<file path="config.mk">
export PLATFORM = ihp-sg13g2
export DESIGN_NAME = pipe_hazard_ctrl_flat
export DESIGN_NICKNAME = d
export VERILOG_FILES = /design/src/rtl/pipe_hazard_ctrl_if.sv /design/src/rtl/pipe_hazard_ctrl.sv /design/src/flat_wrapper.sv
export SDC_FILE = /design/constraint.sdc
export NUM_CORES = 1
export LEC_CHECK = 0
export BUFFER_PORTS_ARGS = -buffer_cell sg13g2_buf_4
export CORE_ASPECT_RATIO = 1.25
export CORE_MARGIN = 30
export CORE_UTILIZATION = 45
export DETAILED_ROUTE_END_ITERATION = 7
export PLACE_DENSITY = 0.7
export RECOVER_POWER = 25
export SETUP_SLACK_MARGIN = 0.3
export SYNTH_ARGS = -nofsm -noshare
export SYNTH_HDL_FRONTEND = slang
export SYNTH_SLANG_ARGS = --single-unit
export TNS_END_PERCENT = 50
</file>
<file path="constraint.sdc">
create_clock -name clk -period 3.5 [get_ports clk]
set_input_delay 1.05 -clock clk [delete_from_list [all_inputs] [get_ports clk]]
set_output_delay 1.05 -clock clk [all_outputs]
set_load 0.05 [all_outputs]
</file>
<file path="src/rtl/pipe_hazard_ctrl_if.sv">
// Hazard-controller bundle: pipeline hazard inputs and stage write/flush controls.
// The pipeline side uses the master modport; the controller uses the slave modport.
interface pipe_hazard_ctrl_if #(
  parameter int unsigned CNT_W = 16
);
  logic             memRead_EX;
  logic [4:0]       targetReg_EX;
  logic [4:0]       srcA_ID;
  logic [4:0]       srcB_ID;
  logic             useA_ID;
  logic             useB_ID;
  logic             branchTaken_EX;
  logic             memReq_MEM;
  logic             memReady;

  logic             pcWrite;
  logic             ifidWrite;
  logic             ifidFlush;
  logic             idexWrite;
  logic             idexFlush;
  logic             exmemWrite;
  logic             memwbBubble;
  logic             memFault;
  logic [CNT_W-1:0] stallCount;
  logic [CNT_W-1:0] flushCount;

  modport master (
    output memRead_EX, targetReg_EX, srcA_ID, srcB_ID, useA_ID, useB_ID,
           branchTaken_EX, memReq_MEM, memReady,
    input  pcWrite, ifidWrite, ifidFlush, idexWrite, idexFlush, exmemWrite,
           memwbBubble, memFault, stallCount, flushCount
  );

  modport slave (
    input  memRead_EX, targetReg_EX, srcA_ID, srcB_ID, useA_ID, useB_ID,
           branchTaken_EX, memReq_MEM, memReady,
    output pcWrite, ifidWrite, ifidFlush, idexWrite, idexFlush, exmemWrite,
           memwbBubble, memFault, stallCount, flushCount
  );
endinterface

</file>
<file path="src/rtl/pipe_hazard_ctrl.sv">
// Stall/flush sequencer for the 5-stage pipeline: load-use, taken branch,
// data-memory wait with timeout fault, and saturating stall/flush counters.
module pipe_hazard_ctrl #(
  parameter int unsigned MEM_TIMEOUT = 16,
  parameter int unsigned CNT_W       = 16
) (
  input  logic              clk,
  input  logic              reset,
  pipe_hazard_ctrl_if.slave hz
);

  typedef enum logic [1:0] {
    ST_RUN   = 2'd0,
    ST_WAIT  = 2'd1,
    ST_FAULT = 2'd2
  } state_e;

  localparam logic [7:0]       TIMEOUT = MEM_TIMEOUT[7:0];
  localparam logic [CNT_W-1:0] CNT_ONE = {{(CNT_W-1){1'b0}}, 1'b1};

  state_e           state_q, state_d;
  logic [7:0]       wait_cnt_q, wait_cnt_d;
  logic [CNT_W-1:0] stall_cnt_q, stall_cnt_d;
  logic [CNT_W-1:0] flush_cnt_q, flush_cnt_d;

  logic             load_use;
  logic             mem_wait;
  logic [7:0]       wait_cnt_inc;

  logic pc_write, ifid_write, ifid_flush, idex_write, idex_flush;
  logic exmem_write, memwb_bubble;

  function automatic logic [CNT_W-1:0] sat_inc(input logic [CNT_W-1:0] v);
    return (v == '1) ? v : v + CNT_ONE;
  endfunction

  // X31 reads as zero, so it never carries a load result forward.
  assign load_use = hz.memRead_EX && (hz.targetReg_EX != 5'd31) &&
                    ((hz.useA_ID && (hz.srcA_ID == hz.targetReg_EX)) ||
                     (hz.useB_ID && (hz.srcB_ID == hz.targetReg_EX)));

  assign mem_wait = hz.memReq_MEM && !hz.memReady;

  // Wait count including the current cycle; RUN always starts a fresh wait.
  assign wait_cnt_inc = (state_q == ST_RUN) ? 8'd1 : wait_cnt_q + 8'd1;

  always_ff @(posedge clk or posedge reset) begin
    if (reset) begin
      state_q     <= ST_RUN;
      wait_cnt_q  <= '0;
      stall_cnt_q <= '0;
      flush_cnt_q <= '0;
    end else begin
      state_q     <= state_d;
      wait_cnt_q  <= wait_cnt_d;
      stall_cnt_q <= stall_cnt_d;
      flush_cnt_q <= flush_cnt_d;
    end
  end

  always_comb begin
    state_d     = state_q;
    wait_cnt_d  = wait_cnt_q;
    stall_cnt_d = stall_cnt_q;
    flush_cnt_d = flush_cnt_q;
    case (state_q)
      ST_RUN, ST_WAIT: begin
        if (mem_wait) begin
          wait_cnt_d  = wait_cnt_inc;
          state_d     = (wait_cnt_inc == TIMEOUT) ? ST_FAULT : ST_WAIT;
          stall_cnt_d = sat_inc(stall_cnt_q);
        end else begin
          // Release or abort both return to RUN; this cycle is handled normally.
          state_d    = ST_RUN;
          wait_cnt_d = '0;
          if (hz.branchTaken_EX) begin
            flush_cnt_d = sat_inc(flush_cnt_q);
          end else if (load_use) begin
            stall_cnt_d = sat_inc(stall_cnt_q);
          end
        end
      end
      default: begin
      end
    endcase
  end

  always_comb begin
    pc_write     = 1'b0;
    ifid_write   = 1'b0;
    ifid_flush   = 1'b0;
    idex_write   = 1'b0;
    idex_flush   = 1'b0;
    exmem_write  = 1'b0;
    memwb_bubble = 1'b1;
    if (!reset && (state_q != ST_FAULT) && !mem_wait) begin
      memwb_bubble = 1'b0;
      idex_write   = 1'b1;
      exmem_write  = 1'b1;
      if (hz.branchTaken_EX) begin
        pc_write   = 1'b1;
        ifid_write = 1'b1;
        ifid_flush = 1'b1;
        idex_flush = 1'b1;
      end else if (load_use) begin
        idex_flush = 1'b1;
      end else begin
        pc_write   = 1'b1;
        ifid_write = 1'b1;
      end
    end
  end

  assign hz.pcWrite     = pc_write;
  assign hz.ifidWrite   = ifid_write;
  assign hz.ifidFlush   = ifid_flush;
  assign hz.idexWrite   = idex_write;
  assign hz.idexFlush   = idex_flush;
  assign hz.exmemWrite  = exmem_write;
  assign hz.memwbBubble = memwb_bubble;
  assign hz.memFault    = (state_q == ST_FAULT);
  assign hz.stallCount  = stall_cnt_q;
  assign hz.flushCount  = flush_cnt_q;

endmodule

</file>
<file path="src/flat_wrapper.sv">
// flat-port wrapper written by rule: the top's interface ports become plain ports
module pipe_hazard_ctrl_flat 
#(
  parameter int unsigned MEM_TIMEOUT = 16,
  parameter int unsigned CNT_W       = 16
)
  (clk, reset, hz_memRead_EX, hz_targetReg_EX, hz_srcA_ID, hz_srcB_ID, hz_useA_ID, hz_useB_ID, hz_branchTaken_EX, hz_memReq_MEM, hz_memReady, hz_pcWrite, hz_ifidWrite, hz_ifidFlush, hz_idexWrite, hz_idexFlush, hz_exmemWrite, hz_memwbBubble, hz_memFault, hz_stallCount, hz_flushCount);
  pipe_hazard_ctrl_if #(.CNT_W(CNT_W)) hz_i ();
  input  logic clk;
  input  logic reset;
  input wire logic [$bits(hz_i.memRead_EX)-1:0] hz_memRead_EX;
  input wire logic [$bits(hz_i.targetReg_EX)-1:0] hz_targetReg_EX;
  input wire logic [$bits(hz_i.srcA_ID)-1:0] hz_srcA_ID;
  input wire logic [$bits(hz_i.srcB_ID)-1:0] hz_srcB_ID;
  input wire logic [$bits(hz_i.useA_ID)-1:0] hz_useA_ID;
  input wire logic [$bits(hz_i.useB_ID)-1:0] hz_useB_ID;
  input wire logic [$bits(hz_i.branchTaken_EX)-1:0] hz_branchTaken_EX;
  input wire logic [$bits(hz_i.memReq_MEM)-1:0] hz_memReq_MEM;
  input wire logic [$bits(hz_i.memReady)-1:0] hz_memReady;
  output wire logic [$bits(hz_i.pcWrite)-1:0] hz_pcWrite;
  output wire logic [$bits(hz_i.ifidWrite)-1:0] hz_ifidWrite;
  output wire logic [$bits(hz_i.ifidFlush)-1:0] hz_ifidFlush;
  output wire logic [$bits(hz_i.idexWrite)-1:0] hz_idexWrite;
  output wire logic [$bits(hz_i.idexFlush)-1:0] hz_idexFlush;
  output wire logic [$bits(hz_i.exmemWrite)-1:0] hz_exmemWrite;
  output wire logic [$bits(hz_i.memwbBubble)-1:0] hz_memwbBubble;
  output wire logic [$bits(hz_i.memFault)-1:0] hz_memFault;
  output wire logic [$bits(hz_i.stallCount)-1:0] hz_stallCount;
  output wire logic [$bits(hz_i.flushCount)-1:0] hz_flushCount;
  assign hz_i.memRead_EX = hz_memRead_EX;
  assign hz_i.targetReg_EX = hz_targetReg_EX;
  assign hz_i.srcA_ID = hz_srcA_ID;
  assign hz_i.srcB_ID = hz_srcB_ID;
  assign hz_i.useA_ID = hz_useA_ID;
  assign hz_i.useB_ID = hz_useB_ID;
  assign hz_i.branchTaken_EX = hz_branchTaken_EX;
  assign hz_i.memReq_MEM = hz_memReq_MEM;
  assign hz_i.memReady = hz_memReady;
  assign hz_pcWrite = hz_i.pcWrite;
  assign hz_ifidWrite = hz_i.ifidWrite;
  assign hz_ifidFlush = hz_i.ifidFlush;
  assign hz_idexWrite = hz_i.idexWrite;
  assign hz_idexFlush = hz_i.idexFlush;
  assign hz_exmemWrite = hz_i.exmemWrite;
  assign hz_memwbBubble = hz_i.memwbBubble;
  assign hz_memFault = hz_i.memFault;
  assign hz_stallCount = hz_i.stallCount;
  assign hz_flushCount = hz_i.flushCount;
  pipe_hazard_ctrl #(.MEM_TIMEOUT(MEM_TIMEOUT), .CNT_W(CNT_W)) u_core (.clk(clk), .reset(reset), .hz(hz_i));
endmodule
</file>
== Word-level counts from Yosys, hierarchy flattened ==
Cells that the tools add are included.

* $mul: 0
* Add/subtract/negate cells: 3
* Reductions and logical operators: 16
* Shift operators: 0
* Divide/modulo/power cells: 0
* Bitwise logic cells: 2
* Multiplexer cells: 18
* $lt $le $gt $ge: 0
* Equal/unequal tests: 10

{| class="wikitable"
|+ Operator list
! kind !! number
|-
| $mux 16 || 4
|-
| $add 16x1->16 const B || 2
|-
| $eq 16x16->1 const B || 2
|-
| $mux 8 || 2
|-
| $eq 5x5->1 || 2
|-
| $mux 1 || 10
|-
| $add 8x1->8 const B || 1
|-
| $eq 8x5->1 const B || 1
|-
| $logic_and 1x1->1 || 7
|-
| $ne 5x5->1 const B || 1
|-
| $mux 2 || 2
|-
| $reduce_and 4->1 || 1
|-
| $logic_not 1->1 || 3
|-
| $reduce_and 3->1 || 1
|-
| $eq 2x1->1 const B || 1
|-
| $eq 2x2->1 const B || 1
|-
| $logic_not 2->1 || 1
|-
| $ne 2x1->1 const B || 1
|-
| $ne 2x2->1 const B || 1
|-
| $not 1->1 || 2
|-
| $reduce_bool 2->1 || 1
|-
| $reduce_or 2->1 || 1
|-
| $logic_or 1x1->1 || 1
|}

* Output and inout bits: 40
* Register bits: 42
* Memory bits (read-only): 0
* Memories kept: 0
* Logic and storage cells: 53
* RAM bits: 0
* Bits in latches: 0

== Depth between registers and ports, before layout ==
Gate-level depths: netlist of the first run.

* Word-level depth: 7
* Mapped depth: 8

== Worst setup path after synthesis of the first run ==
No wires, ideal clock.

* Path type: input-to-output
* Start: input hz_memReq_MEM
* End: output hz_pcWrite
* Arrival time: 2152 ps
* Data required time: 2450 ps
* Cell stages on the path: 4
* Setup slack: 298 ps
* Path through: nor2b_1 > or3_1 > a21oi_1 > buf_1

* Cells in the longest elaborated chain, start to end: 4

{| class="wikitable"
|+ Ends and longest elaborated chain
! what !! line !! RTL
|-
| start: declaration || flat_wrapper.sv:18 || <nowiki>input wire logic [$bits(hz_i.memReq_MEM)-1:0] hz_memReq_MEM;</nowiki>
|-
| $logic_and 1x1->1 || pipe_hazard_ctrl.sv:42 || <nowiki>assign mem_wait = hz.memReq_MEM && !hz.memReady;</nowiki>
|-
| $logic_not 1->1 || pipe_hazard_ctrl.sv:96 || <nowiki>if (!reset && (state_q != ST_FAULT) && !mem_wait) begin</nowiki>
|-
| $logic_and 1x1->1 || pipe_hazard_ctrl.sv:96 ||
|-
| $mux 1 || - ||
|-
| end: declaration || flat_wrapper.sv:20 || <nowiki>output wire logic [$bits(hz_i.pcWrite)-1:0] hz_pcWrite;</nowiki>
|}

Every way passes these cells.

== Worst setup path after layout of the first run ==
* Start: input hz_memReady
* End: output hz_idexFlush

* Cells in the longest elaborated chain, start to end: 5

{| class="wikitable"
|+ Ends and longest elaborated chain
! what !! line !! RTL
|-
| start: declaration || flat_wrapper.sv:19 || <nowiki>input wire logic [$bits(hz_i.memReady)-1:0] hz_memReady;</nowiki>
|-
| $logic_not 1->1 || pipe_hazard_ctrl.sv:42 ||
|-
| $logic_and 1x1->1 || pipe_hazard_ctrl.sv:42 ||
|-
| $logic_not 1->1 || pipe_hazard_ctrl.sv:96 ||
|-
| $logic_and 1x1->1 || pipe_hazard_ctrl.sv:96 ||
|-
| $mux 1 || pipe_hazard_ctrl.sv:96 ||
|-
| end: declaration || flat_wrapper.sv:24 || <nowiki>output wire logic [$bits(hz_i.idexFlush)-1:0] hz_idexFlush;</nowiki>
|}

Every way passes these cells.

==> results of run 1 <==
-- per-layer routing --
layer	vias to the layer above	track usage, %	part of all wire [%]	routed length, um
Metal5	-	0	0	0
Metal4	0	0	0.55	44
Metal3	7	8.39	50	3950
Metal2	732	11.2	50	3980
Metal1	948	-	-	-
-- flip-flops by register name, indices dropped and copies added (netlist names) --
name / cells
u_core.hz.flushCount: 16
u_core.state_q: 2
u_core.hz.stallCount: 16
u_core.wait_cnt_q: 8
-- cell usage after synthesis --
library cell	instances	area [um^2]
a21o_1	2	25.4
a21oi_1	7	63.5
a22oi_1	1	10.8
and2_1	10	90.7
and3_1	1	12.7
and4_1	5	72.6
buf_1	2	14.5
buf_4	3	43.5
buf_8	1	23.6
dfrbpq_1	42	2060
inv_1	10	54.4
inv_2	1	7.26
mux2_1	4	72.6
nand2_1	20	145
nand2b_1	4	36.3
nand3_1	19	172
nand3b_1	1	12.7
nand4_1	9	98.0
nor2_1	11	79.8
nor2b_1	3	27.2
nor3_1	4	36.3
nor4_2	2	43.5
o21ai_1	20	181
or2_1	2	18.1
or3_1	1	12.7
or4_1	1	14.5
xnor2_1	24	348
xor2_1	12	174
-- layout by cell type (no fill, tap or decap) --
master and count:
nor4_2 2, and2_1 10, nand2_1 20, a21oi_2 1, dlygate4sd2_1 2, or4_1 1
o21ai_1 20, a21oi_1 6, buf_1 10, and4_1 5, nand4_1 9, mux2_1 4
a22oi_1 1, or2_1 2, nand2b_1 4, nor2_1 11, dfrbpq_1 42, a21o_1 2
nand3b_1 1, buf_4 69, or3_1 1, nor2b_1 3, xor2_1 12, inv_1 16
nand3_1 19, xnor2_1 24, and3_1 1, inv_2 1, nor3_1 4
-- how the worst max path moves through the flow --
stage,endpoint
floorplan,hz_idexFlush
global placement,hz_idexFlush
detailed placement,hz_idexFlush
CTS,hz_idexFlush
global route,hz_idexFlush
finish,hz_idexFlush
-- metrics by stage --
step                      hold slack, ns  area, um^2  std cells
after global routing               0.316        5010        303
after floorplan                    0.269        3960        222
after global placement             0.285        4850        288
after detailed placement           0.289        4850        288
after CTS                          0.303        5010        303
final                              0.298        5010        303
-- kinds of logic after synthesis --
group / after synthesis / synth area share (%)
simple gates: 93 / 22.1
flops: 42 / 52.1
xor+xnor: 36 / 13.2
compound gates: 30 / 7.12
buf+inv: 17 / 3.63
mux: 4 / 1.84
-- critical path: cells and delay by family --
kind / cells / cell delay [ns]
AOI/OAI and AO/OA: 1 / 0.05
buffers and inverters: 4 / 0.43
and+or+nand+nor: 2 / 0.34
-- layout make-up --
type                            count  area share, %
Sequential cell                    42           41.1
Multi-Input combinational cell    163           35.0
Timing Repair Buffer               72           19.4
Clock buffer                        9           2.61
Inverter                           11           1.23
Clock inverter                      6          0.652
-- power groups by stage --
stage,sequential (uW),combinational [uW],clock (uW)
global placement,802,314,0
finish,793,311,211
CTS,796,319,218
global route,801,333,237
floorplan,906,80.2,0
detailed placement,804,318,0
==> results_tabular.tex, run 1 <==
\begin{tabular}{lr}
\hline
Metric & Value \\
\hline
\multicolumn{2}{l}{\textbf{Status}} \\
Result of the run & finished, final reports clean \\
\multicolumn{2}{l}{\textbf{Placed design}} \\
Routability congestion estimate & between 0.5 and 0.6 \\
HPWL after detailed placement & 6520 um \\
Number of buffers inserted by port buffering & 62 \\
Pre-CTS worst setup slack & 0.589 ns \\
\multicolumn{2}{l}{\textbf{Power and ir drop}} \\
Total power of the final layout & around 1300 uW \\
Max IR drop VDD & about 1.0 mV \\
Leak pwr & between 0.2 and 0.25 uW \\
Psw & between 300 and 400 uW \\
Int Pwr & approximately 970 uW \\
Proportion of power drawn by combinational gates & a little under a quarter \\
Reg power frac & between 60 and 70\% \\
Power per cell area & about 260 nW/um\^{}2 \\
Net Sw Frac & 26.3\% \\
Share of power burned in the clock network & between 15 and 20\% \\
\multicolumn{2}{l}{\textbf{STA}} \\
Final critical path time including I/O delays and setup & between 2 and 3 ns \\
Worst Max-Slew Pin Slew & roughly 0.42 ns \\
Final number of max-transition violations & 0 \\
Worst-case clock skew & around 0.0044 ns \\
Pins over their fanout limit & 0 \\
Remaining max-slew budget at the tightest pin & a little over four fifths \\
Setup TNS Final & 0 ns \\
Unrepaired setup endpoints after global routing & false \\
Endpoints failing hold & 0 \\
Finish-stage setup viols & 0 \\
Period Utilization, post-route & a little over four fifths \\
Highest Clock Rate & $\sim$340 MHz \\
PnR worst setup slack & about 0.56 ns \\
\multicolumn{2}{l}{\textbf{Worst setup path}} \\
Arrival time reported for the critical path endpoint & about 1.9 ns \\
R2R Path End & u\_core.hz.stallCount[3]\$\_DFFE\_PP0P\_ \\
Most common cell type on the critical path & inv\_1 \\
Series of cell instances along the critical path & dlygate4sd2\_1 > nor2b\_1 > or3\_1 > inv\_1 > o21ai\_1 > inv\_1 > buf\_4 \\
Worst setup path startpoint & hz\_memReady \\
Setup slack of the most critical reg-to-reg path & 1.95 ns \\
Critical Path Max Stage Delay & $\sim$0.19 ns \\
Kind of end point of the critical path & output port \\
FF-to-FF Start & u\_core.state\_q[1]\$\_DFFE\_PP0P\_ \\
Required time of the worst setup path & between 2 and 2.5 ns \\
Worst-path maximum fanout & 5 \\
Startpoint-to-endpoint class of the critical path & primary input to output port \\
Master of the slowest instance on the critical path & dlygate4sd2\_1 \\
Cell depth of the worst flop-to-flop path & 7 \\
Crit path launch type & primary input \\
\multicolumn{2}{l}{\textbf{GRT}} \\
All-layer global routing usage & about 4.8\% \\
Antenna violations before repair & 0 \\
Wire length of the first global-routing pass & between 10000 and 15000 um \\
Vias in the first global route & 1826 \\
Aggregate global routing overflow & 0 \\
Maximum number of pins on one net before global-route repair & 9 \\
\multicolumn{2}{l}{\textbf{Die}} \\
Die outline width & approximately 140 um \\
Initial Utilization & 46.3\% \\
Area of the die & between 20000 and 25000 um\^{}2 \\
Die Y & roughly 160 um \\
Rows & 27 \\
Inserted tap cell count & 0 \\
I/O pin count & 63 \\
Core Region & 8520 um\^{}2 \\
\multicolumn{2}{l}{\textbf{Clock tree}} \\
Clock net sink count & 42 \\
TritonCTS Buffers & 9 \\
Clock tree from TritonCTS & done \\
CTS clock-pin slew for the worst setup and hold paths & $\sim$0.040 ns \\
Number of instances resized during post-cts repair & 0 \\
Number of hold buffers added after CTS & 0 \\
Longest Clk Path Bufs & 2 \\
Maximum level of the CTS H-tree & 3 \\
Postcts setup bufs & 0 \\
Root buffer cell & buf\_4 \\
Clock latency of the later-clocked register in the worst-skew pair & 0.23 ns \\
\multicolumn{2}{l}{\textbf{Synth}} \\
Flop and latch count out of synthesis & 42 \\
Cell area after synthesis & about 3900 um\^{}2 \\
Mean instance size in the synthesized netlist & approximately 18 um\^{}2 \\
Fraction of the yosys area taken by sequential cells & 52.1\% \\
Post-Synthesis Cells & around 220 \\
Unique masters post-synth & 28 \\
Synthesis warning total & 1 \\
Nets in the synthesized netlist & approximately 250 \\
\multicolumn{2}{l}{\textbf{Layout}} \\
ANT cells & 0 \\
Area occupied by multi-input gates & 1750 um\^{}2 \\
Total of fill cells in the finished design & around 460 \\
Fraction of final layout cells sized beyond drive strength 1 & 24.1\% \\
Area growth, synth to finish & 26.8\% \\
Seq. cell area & just over 2000 um\^{}2 \\
Final-stage net count & $\sim$320 \\
Utilization of the core after routing & between 50\% and 60\% \\
\multicolumn{2}{l}{\textbf{Worst hold path}} \\
Worst hold path startpoint & u\_core.hz.flushCount[4]\$\_DFFE\_PP0P\_ \\
Worst Hold Depth & 1 \\
Destination of the worst hold path & u\_core.hz.flushCount[4]\$\_DFFE\_PP0P\_ \\
Worst hold path class & flip-flop to flip-flop \\
\multicolumn{2}{l}{\textbf{Route}} \\
Number of nets with antenna violations after detailed routing & 0 \\
Avg WL per Cell & about 26 um \\
Detailed Routing Iterations Pass 1 & 4 \\
Total number of vias & between 1.5k and 2k \\
Sum of routed wire length over all layers & $\sim$8000 um \\
Via-per-instance ratio & 5.57 \\
Drc violations & 0 \\
First-iteration detailed-routing DRC count & just over 70 \\
\multicolumn{2}{l}{\textbf{Job}} \\
Max\_cap viols & 0 \\
\hline
\end{tabular}
Note: power is estimated with default switching activity, not from simulation.
==> run 2, diff against run 1 <==
==> constraint.sdc (replaced) <==
create_clock -name clk -period 2.8 [get_ports clk]
set_input_delay 0.84 -clock clk [delete_from_list [all_inputs] [get_ports clk]]
set_output_delay 0.84 -clock clk [all_outputs]
set_load 0.05 [all_outputs]
==> run 2 against run 1 <==
Net effect:
- combinational power grew 25%
- sequential share of layout area down 0.18 points
- highest routed layer unchanged
- setup slack worse by 0.24 ns
- via count increased by 0.83%
- clock skew grew 0.0011 ns
- cell area grew 0.43%
- non-clock buffer count increased by 2
- utilization rose by 0.26 points
==> results_tabular.tex, run 2 (synthesis gave the netlist of run 1 again) <==
\begin{tabular}{lr}
\hline
Metric & Value \\
\hline
\multicolumn{2}{l}{\textbf{Status}} \\
Result of the run & finished, final reports clean \\
\multicolumn{2}{l}{\textbf{Route}} \\
Via-per-instance ratio & roughly 5.6 \\
Detail Route Metal3 WL & $\sim$4000 um \\
DRT Metal2 WL & between 3000 and 4000 um \\
Number of nets with antenna violations after detailed routing & 0 \\
Drc violations & 0 \\
First-iteration detailed-routing DRC count & between 70 and 80 \\
Total number of vias & 1701 \\
Detailed Routing Iterations Pass 1 & 4 \\
Avg WL per Cell & 26.0 um \\
Metal4 layer wire length in the routed design & roughly 47 um \\
Sum of routed wire length over all layers & between 7000 and 8000 um \\
\multicolumn{2}{l}{\textbf{STA}} \\
Finish-stage setup viols & 0 \\
Worst Max-Slew Pin Slew & roughly 0.27 ns \\
Remaining max-slew budget at the tightest pin & between 80\% and 90\% \\
Final number of max-transition violations & 0 \\
Worst-case clock skew & around 0.0055 ns \\
Highest Clock Rate & between 400 and 500 MHz \\
Period Utilization, post-route & around 88\% \\
Final critical path time including I/O delays and setup & roughly 2.5 ns \\
Pins over their fanout limit & 0 \\
Unrepaired setup endpoints after global routing & false \\
Setup TNS Final & 0 ns \\
Endpoints failing hold & 0 \\
\multicolumn{2}{l}{\textbf{Power and ir drop}} \\
Max IR drop VDD & roughly 3.5 mV \\
Power per cell area & 325 nW/um\^{}2 \\
Total power of the final layout & 1640 uW \\
Leak pwr & approximately 0.25 uW \\
\multicolumn{2}{l}{\textbf{Worst setup path}} \\
R2R Path End & u\_core.hz.stallCount[3]\$\_DFFE\_PP0P\_ \\
FF-to-FF Start & u\_core.state\_q[1]\$\_DFFE\_PP0P\_ \\
Required time of the worst setup path & $\sim$2.0 ns \\
Critical Path Max Stage Delay & 0.16 ns \\
Setup slack of the most critical reg-to-reg path & 1.27 ns \\
Crit path launch type & primary input \\
Startpoint-to-endpoint class of the critical path & primary input to output port \\
Worst-path maximum fanout & 3 \\
Kind of end point of the critical path & output port \\
Levels on crit path & 8 \\
Crit path buf inv count & 3 \\
Arrival time reported for the critical path endpoint & $\sim$1.6 ns \\
Dominant delay contributor by cell family on the critical path & simple AND/OR/NAND/NOR gates \\
Most common cell type on the critical path & buf\_4 \\
Master of the slowest instance on the critical path & nor4\_2 \\
Series of cell instances along the critical path & buf\_4 > xor2\_1 > nor4\_2 > a22oi\_1 > nor2\_2 > o21ai\_1 > inv\_1 > buf\_4 \\
Setup crit end & hz\_idexFlush \\
Cell depth of the worst flop-to-flop path & 8 \\
Worst setup path startpoint & hz\_targetReg\_EX[4] \\
\multicolumn{2}{l}{\textbf{Layout}} \\
Fraction of final layout cells sized beyond drive strength 1 & 24.9\% \\
Utilization of the core after routing & roughly three fifths \\
ANT cells & 0 \\
Final Cell Area & 5030 um\^{}2 \\
Leading cell types in the layout, fill and taps excluded & 69 x buf\_4, 42 x dfrbpq\_1, 24 x xnor2\_1 \\
Commonest non-fill, non-tap cell in the layout & buf\_4 \\
Area growth, synth to finish & 27.4\% \\
Final-stage net count & between 300 and 400 \\
\multicolumn{2}{l}{\textbf{GRT}} \\
Vias in the first global route & approximately 1.8k \\
Wire length of the first global-routing pass & $\sim$12000 um \\
Antenna violations before repair & 0 \\
All-layer global routing usage & 4.63\% \\
Maximum number of pins on one net before global-route repair & 9 \\
Aggregate global routing overflow & 0 \\
\multicolumn{2}{l}{\textbf{Die}} \\
Core Region & approximately 8500 um\^{}2 \\
Rows & 27 \\
I/O pin count & 63 \\
Inserted tap cell count & 0 \\
Initial Utilization & a little under half \\
Area of the die & roughly 24000 um\^{}2 \\
Die outline width & 144 um \\
Die Y & about 160 um \\
\multicolumn{2}{l}{\textbf{Placed design}} \\
Post-detailed-placement cell area & 4870 um\^{}2 \\
Routability congestion estimate & between 0.5 and 0.6 \\
HPWL after detailed placement & around 6600 um \\
Number of buffers inserted by port buffering & slightly above 60 \\
\multicolumn{2}{l}{\textbf{Clock tree}} \\
Number of hold buffers added after CTS & 0 \\
Postcts setup bufs & 0 \\
Clock latency of the later-clocked register in the worst-skew pair & approximately 0.23 ns \\
Longest Clk Path Bufs & 2 \\
TritonCTS Buffers & 9 \\
Maximum level of the CTS H-tree & 3 \\
Clock tree from TritonCTS & done \\
CTS clock-pin slew for the worst setup and hold paths & 0.04 ns \\
Clock net sink count & 42 \\
Root buffer cell & buf\_4 \\
\multicolumn{2}{l}{\textbf{Worst hold path}} \\
Worst hold path class & flip-flop to flip-flop \\
\multicolumn{2}{l}{\textbf{Job}} \\
Max\_cap viols & 0 \\
\hline
\end{tabular}
run 2: cell count changes in the layout (fill, tap and decap cells not counted):
cell | before | now
or3_2 | 0 | 1
inv_1 | 16 | 15
or3_1 | 1 | 0
nor2_2 | 0 | 1
buf_1 | 10 | 12
nor2_1 | 11 | 10
inv_2 | 1 | 2
run 2: through the flow:
step	std cells	hold WS (ns)	setup WS [ns]
after floorplan	222	0.269	0.324
after global placement	290	0.282	0.338
after detailed placement	290	0.284	0.319
after CTS	305	0.296	0.318
after global routing	305	0.309	0.269
final	305	0.292	0.324
run 2: how the worst min path moves through the flow:
stage | endpoint | startpoint | depth (start not counted) | slack, ns
4_1_cts | u_core.hz.flushCount[4]$_DFFE_PP0P_ | u_core.hz.flushCount[4]$_DFFE_PP0P_ | 1 | 0.30
6_report | u_core.hz.flushCount[4]$_DFFE_PP0P_ | u_core.hz.flushCount[4]$_DFFE_PP0P_ | 1 | 0.29
2_1_floorplan | u_core.wait_cnt_q[4]$_DFFE_PP0P_ | u_core.wait_cnt_q[4]$_DFFE_PP0P_ | 2 | 0.27
3_5_place_dp | u_core.hz.flushCount[4]$_DFFE_PP0P_ | u_core.hz.flushCount[4]$_DFFE_PP0P_ | 1 | 0.28
3_3_place_gp | u_core.hz.flushCount[4]$_DFFE_PP0P_ | u_core.hz.flushCount[4]$_DFFE_PP0P_ | 1 | 0.28
5_1_grt | u_core.hz.stallCount[8]$_DFFE_PP0P_ | u_core.hz.stallCount[8]$_DFFE_PP0P_ | 1 | 0.31
run 2: power breakdown:
| group | switching [uW] | internal (uW) |
|---|---|---|
| combinational | 234 | 156 |
| sequential | 60.0 | 932 |
| clock | 132 | 124 |
run 2: what timing repair did:
item,CTS,global route
hold endpoints to repair,0,0
endpoints found under the setup margin,0,3
gates resized for setup,0,1
run 2: worst register-to-register path, stage delays in order (launching register included):
cell	delay [ns]
dfrbpq_1	0.23
inv_2	0.04
buf_1	0.16
nand3b_1	0.12
o21ai_1	0.25
buf_1	0.22
buf_1	0.14
nand4_1	0.14
xnor2_1	0.11
run 2: area by class of cell:
| cell class | instances | area [um^2] |
|---|---|---|
| Fill cell | 466 | 3490 |
| Sequential cell | 42 | 2060 |
| Multi-Input combinational cell | 163 | 1760 |
| Timing Repair Buffer | 74 | 987 |
| Clock buffer | 9 | 131 |
| Inverter | 11 | 63.5 |
| Clock inverter | 6 | 32.7 |
run 2: per-layer routing:
metal   track usage (%)  share of wire, %
Metal2             10.7                50
Metal3             8.13                49
Metal4                0              0.59
Metal5                0                 0
==> run 3, diff against run 2 <==
--- a/config.mk
+++ b/config.mk
@@ -7,12 +7,13 @@
 export LEC_CHECK = 0
 export BUFFER_PORTS_ARGS = -buffer_cell sg13g2_buf_4
 export CORE_ASPECT_RATIO = 1.25
-export CORE_MARGIN = 30
+export CORE_MARGIN = 25
 export CORE_UTILIZATION = 45
 export DETAILED_ROUTE_END_ITERATION = 7
 export PLACE_DENSITY = 0.7
 export RECOVER_POWER = 25
 export SETUP_SLACK_MARGIN = 0.3
+export SKIP_CTS_REPAIR_TIMING = 1
 export SYNTH_ARGS = -nofsm -noshare
 export SYNTH_HDL_FRONTEND = slang
 export SYNTH_SLANG_ARGS = --single-unit
==> run 3 against run 2 <==
Net effect:
- global-route usage rose by 0.71 points
- setup slack improved by 0.023 ns
- via count barely moved
- fmax rose by 0.93%
- die area fell by 13%
- first-iteration DRC count rose by 14%
- utilization rose by 0.34 points
- sequential power barely moved
- register-to-register slack barely moved
- critical path depth did not move
- clock skew fell by 0.0020 ns
==> results_tabular.tex, run 3 (synthesis gave the netlist of run 1 again) <==
\begin{tabular}{lr}
\hline
Metric & Value \\
\hline
\multicolumn{2}{l}{\textbf{Worst setup path}} \\
Master of the slowest instance on the critical path & nor4\_2 \\
Startpoint-to-endpoint class of the critical path & primary input to output port \\
Required time of the worst setup path & around 2.0 ns \\
Dominant delay contributor by cell family on the critical path & simple AND/OR/NAND/NOR gates \\
Critical Path Max Stage Delay & between 0.15 and 0.2 ns \\
Kind of end point of the critical path & output port \\
Crit path launch type & primary input \\
Most common cell type on the critical path & buf\_4 \\
Arrival time reported for the critical path endpoint & about 1.6 ns \\
Crit path buf inv count & 3 \\
Worst-path maximum fanout & 3 \\
Series of cell instances along the critical path & buf\_4 > xor2\_1 > nor4\_2 > a22oi\_1 > nor2\_2 > o21ai\_1 > inv\_1 > buf\_4 \\
\multicolumn{2}{l}{\textbf{STA}} \\
Pins over their fanout limit & 0 \\
Final number of max-transition violations & 0 \\
Final critical path time including I/O delays and setup & approximately 2.5 ns \\
Worst Max-Slew Pin Slew & approximately 0.32 ns \\
Finish-stage setup viols & 0 \\
Endpoints failing hold & 0 \\
Setup TNS Final & 0 ns \\
PnR worst setup slack & $\sim$0.35 ns \\
Worst-case clock skew & 0.00354 ns \\
Highest Clock Rate & 408 MHz \\
Unrepaired setup endpoints after global routing & false \\
Remaining max-slew budget at the tightest pin & 87.2\% \\
Period Utilization, post-route & 87.6\% \\
\multicolumn{2}{l}{\textbf{Die}} \\
I/O pin count & 63 \\
Initial Utilization & between 40\% and 50\% \\
Inserted tap cell count & 0 \\
Rows & 27 \\
Area of the die & just over 20000 um\^{}2 \\
Core Region & around 8500 um\^{}2 \\
Die outline width & approximately 130 um \\
Die Y & roughly 150 um \\
\multicolumn{2}{l}{\textbf{Clock tree}} \\
Longest Clk Path Bufs & 2 \\
Clock net sink count & 42 \\
Maximum level of the CTS H-tree & 3 \\
TritonCTS Buffers & 9 \\
Clock tree from TritonCTS & done \\
Clock latency of the later-clocked register in the worst-skew pair & 0.23 ns \\
CTS clock-pin slew for the worst setup and hold paths & approximately 0.04 ns \\
Root buffer cell & buf\_4 \\
\multicolumn{2}{l}{\textbf{GRT}} \\
Maximum number of pins on one net before global-route repair & 9 \\
Wire length of the first global-routing pass & between 10000 and 15000 um \\
Antenna violations before repair & 0 \\
Aggregate global routing overflow & 0 \\
Vias in the first global route & between 1.5k and 2k \\
All-layer global routing usage & 5.35\% \\
\multicolumn{2}{l}{\textbf{Layout}} \\
Commonest non-fill, non-tap cell in the layout & buf\_4 \\
Leading cell types in the layout, fill and taps excluded & 69 x buf\_4, 42 x dfrbpq\_1, 24 x xnor2\_1 \\
Fraction of final layout cells sized beyond drive strength 1 & between 20\% and 30\% \\
Final-stage net count & between 300 and 400 \\
ANT cells & 0 \\
Area growth, synth to finish & 27.4\% \\
Total of fill cells in the finished design & 441 \\
\multicolumn{2}{l}{\textbf{Placed design}} \\
Routability congestion estimate & between 0.5 and 0.6 \\
Number of buffers inserted by port buffering & between 60 and 70 \\
Pre-CTS worst setup slack & between 0.3 and 0.4 ns \\
HPWL after detailed placement & 6120 um \\
\multicolumn{2}{l}{\textbf{Route}} \\
Sum of routed wire length over all layers & approximately 7600 um \\
Total number of vias & approximately 1.7k \\
First-iteration detailed-routing DRC count & 83 \\
Via-per-instance ratio & approximately 5.6 \\
Avg WL per Cell & between 20 and 25 um \\
Detailed Routing Iterations Pass 1 & 3 \\
Drc violations & 0 \\
Number of nets with antenna violations after detailed routing & 0 \\
\multicolumn{2}{l}{\textbf{Job}} \\
Max\_cap viols & 0 \\
\multicolumn{2}{l}{\textbf{Status}} \\
Result of the run & finished, final reports clean \\
\multicolumn{2}{l}{\textbf{Power and ir drop}} \\
Power per cell area & 325 nW/um\^{}2 \\
Max IR drop VDD & 4.41 mV \\
Leak pwr & between 0.2 and 0.25 uW \\
\multicolumn{2}{l}{\textbf{Worst hold path}} \\
Worst hold path class & flip-flop to flip-flop \\
\hline
\end{tabular}
## run 3: cell counts in the layout (fill, tap and decap cells not counted)
Identical to the previous run, type by type.
## run 3: layer usage
| layer | vias to the layer above | global-route usage, % | wire length [um] | part of all wire (%) |
|---|---|---|---|---|
| Metal4 | 0 | 0 | 109 | 1.4 |
| Metal3 | 18 | 8.92 | 3640 | 48 |
| Metal1 | 956 | - | - | - |
| Metal2 | 728 | 12.9 | 3820 | 50 |
| Metal5 | - | 0 | 0 | 0 |
## run 3: layout make-up
| cell class | instances | area (um^2) | area share [%] |
|---|---|---|---|
| clock inverters | 6 | 32.7 | 0.649 |
| inverters | 11 | 63.5 | 1.26 |
| multi-input cells | 163 | 1760 | 35.0 |
| flip-flops and latches | 42 | 2060 | 40.9 |
| clock buffers | 9 | 131 | 2.60 |
| repair buffers | 74 | 987 | 19.6 |
## run 3: worst paths after layout
| path | slack (ns) | to | start | cells after the start |
|---|---|---|---|---|
| max | 0.35 | hz_idexFlush | hz_targetReg_EX[1] | 8 |
| min | 0.30 | u_core.hz.stallCount[3]$_DFFE_PP0P_ | u_core.hz.stallCount[3]$_DFFE_PP0P_ | 1 |
| max reg2reg | 1.26 | u_core.hz.stallCount[3]$_DFFE_PP0P_ | u_core.state_q[1]$_DFFE_PP0P_ | 8 |
| min reg2reg | 0.30 | u_core.hz.stallCount[3]$_DFFE_PP0P_ | u_core.hz.stallCount[3]$_DFFE_PP0P_ | 1 |
| max in group asynchronous | 1.27 | u_core.wait_cnt_q[7]$_DFFE_PP0P_ | reset | 4 |
| min in group asynchronous | 1.13 | u_core.wait_cnt_q[4]$_DFFE_PP0P_ | reset | 2 |
## run 3: metrics by stage
step	util, %	cells	area [um^2]	hold WS (ns)	power (uW)
4_1_cts	59.2	304	5020	0.301	1660
5_1_grt	59.4	305	5030	0.314	1710
3_3_place_gp	57.3	289	4860	0.284	1390
6_report	59.4	305	5030	0.296	1640
2_1_floorplan	-	222	3980	0.269	1230
3_5_place_dp	57.3	289	4860	0.284	1400
## run 3: where the power goes
| group | total [uW] | internal [uW] | switching, uW |
|---|---|---|---|
| Sequential | 990 | 931 | 59.0 |
| Combinational | 387 | 156 | 231 |
| Clock | 261 | 124 | 136 |
| Total | 1640 | 1210 | 426 |
## run 3: worst register-to-register path, stage by stage, from the launching register on
cell and delay, ns:
dfrbpq_1 0.23, inv_2 0.04, buf_1 0.17, nand3b_1 0.12, o21ai_1 0.29, buf_1 0.22, buf_1 0.13, nand4_1 0.13
xnor2_1 0.11
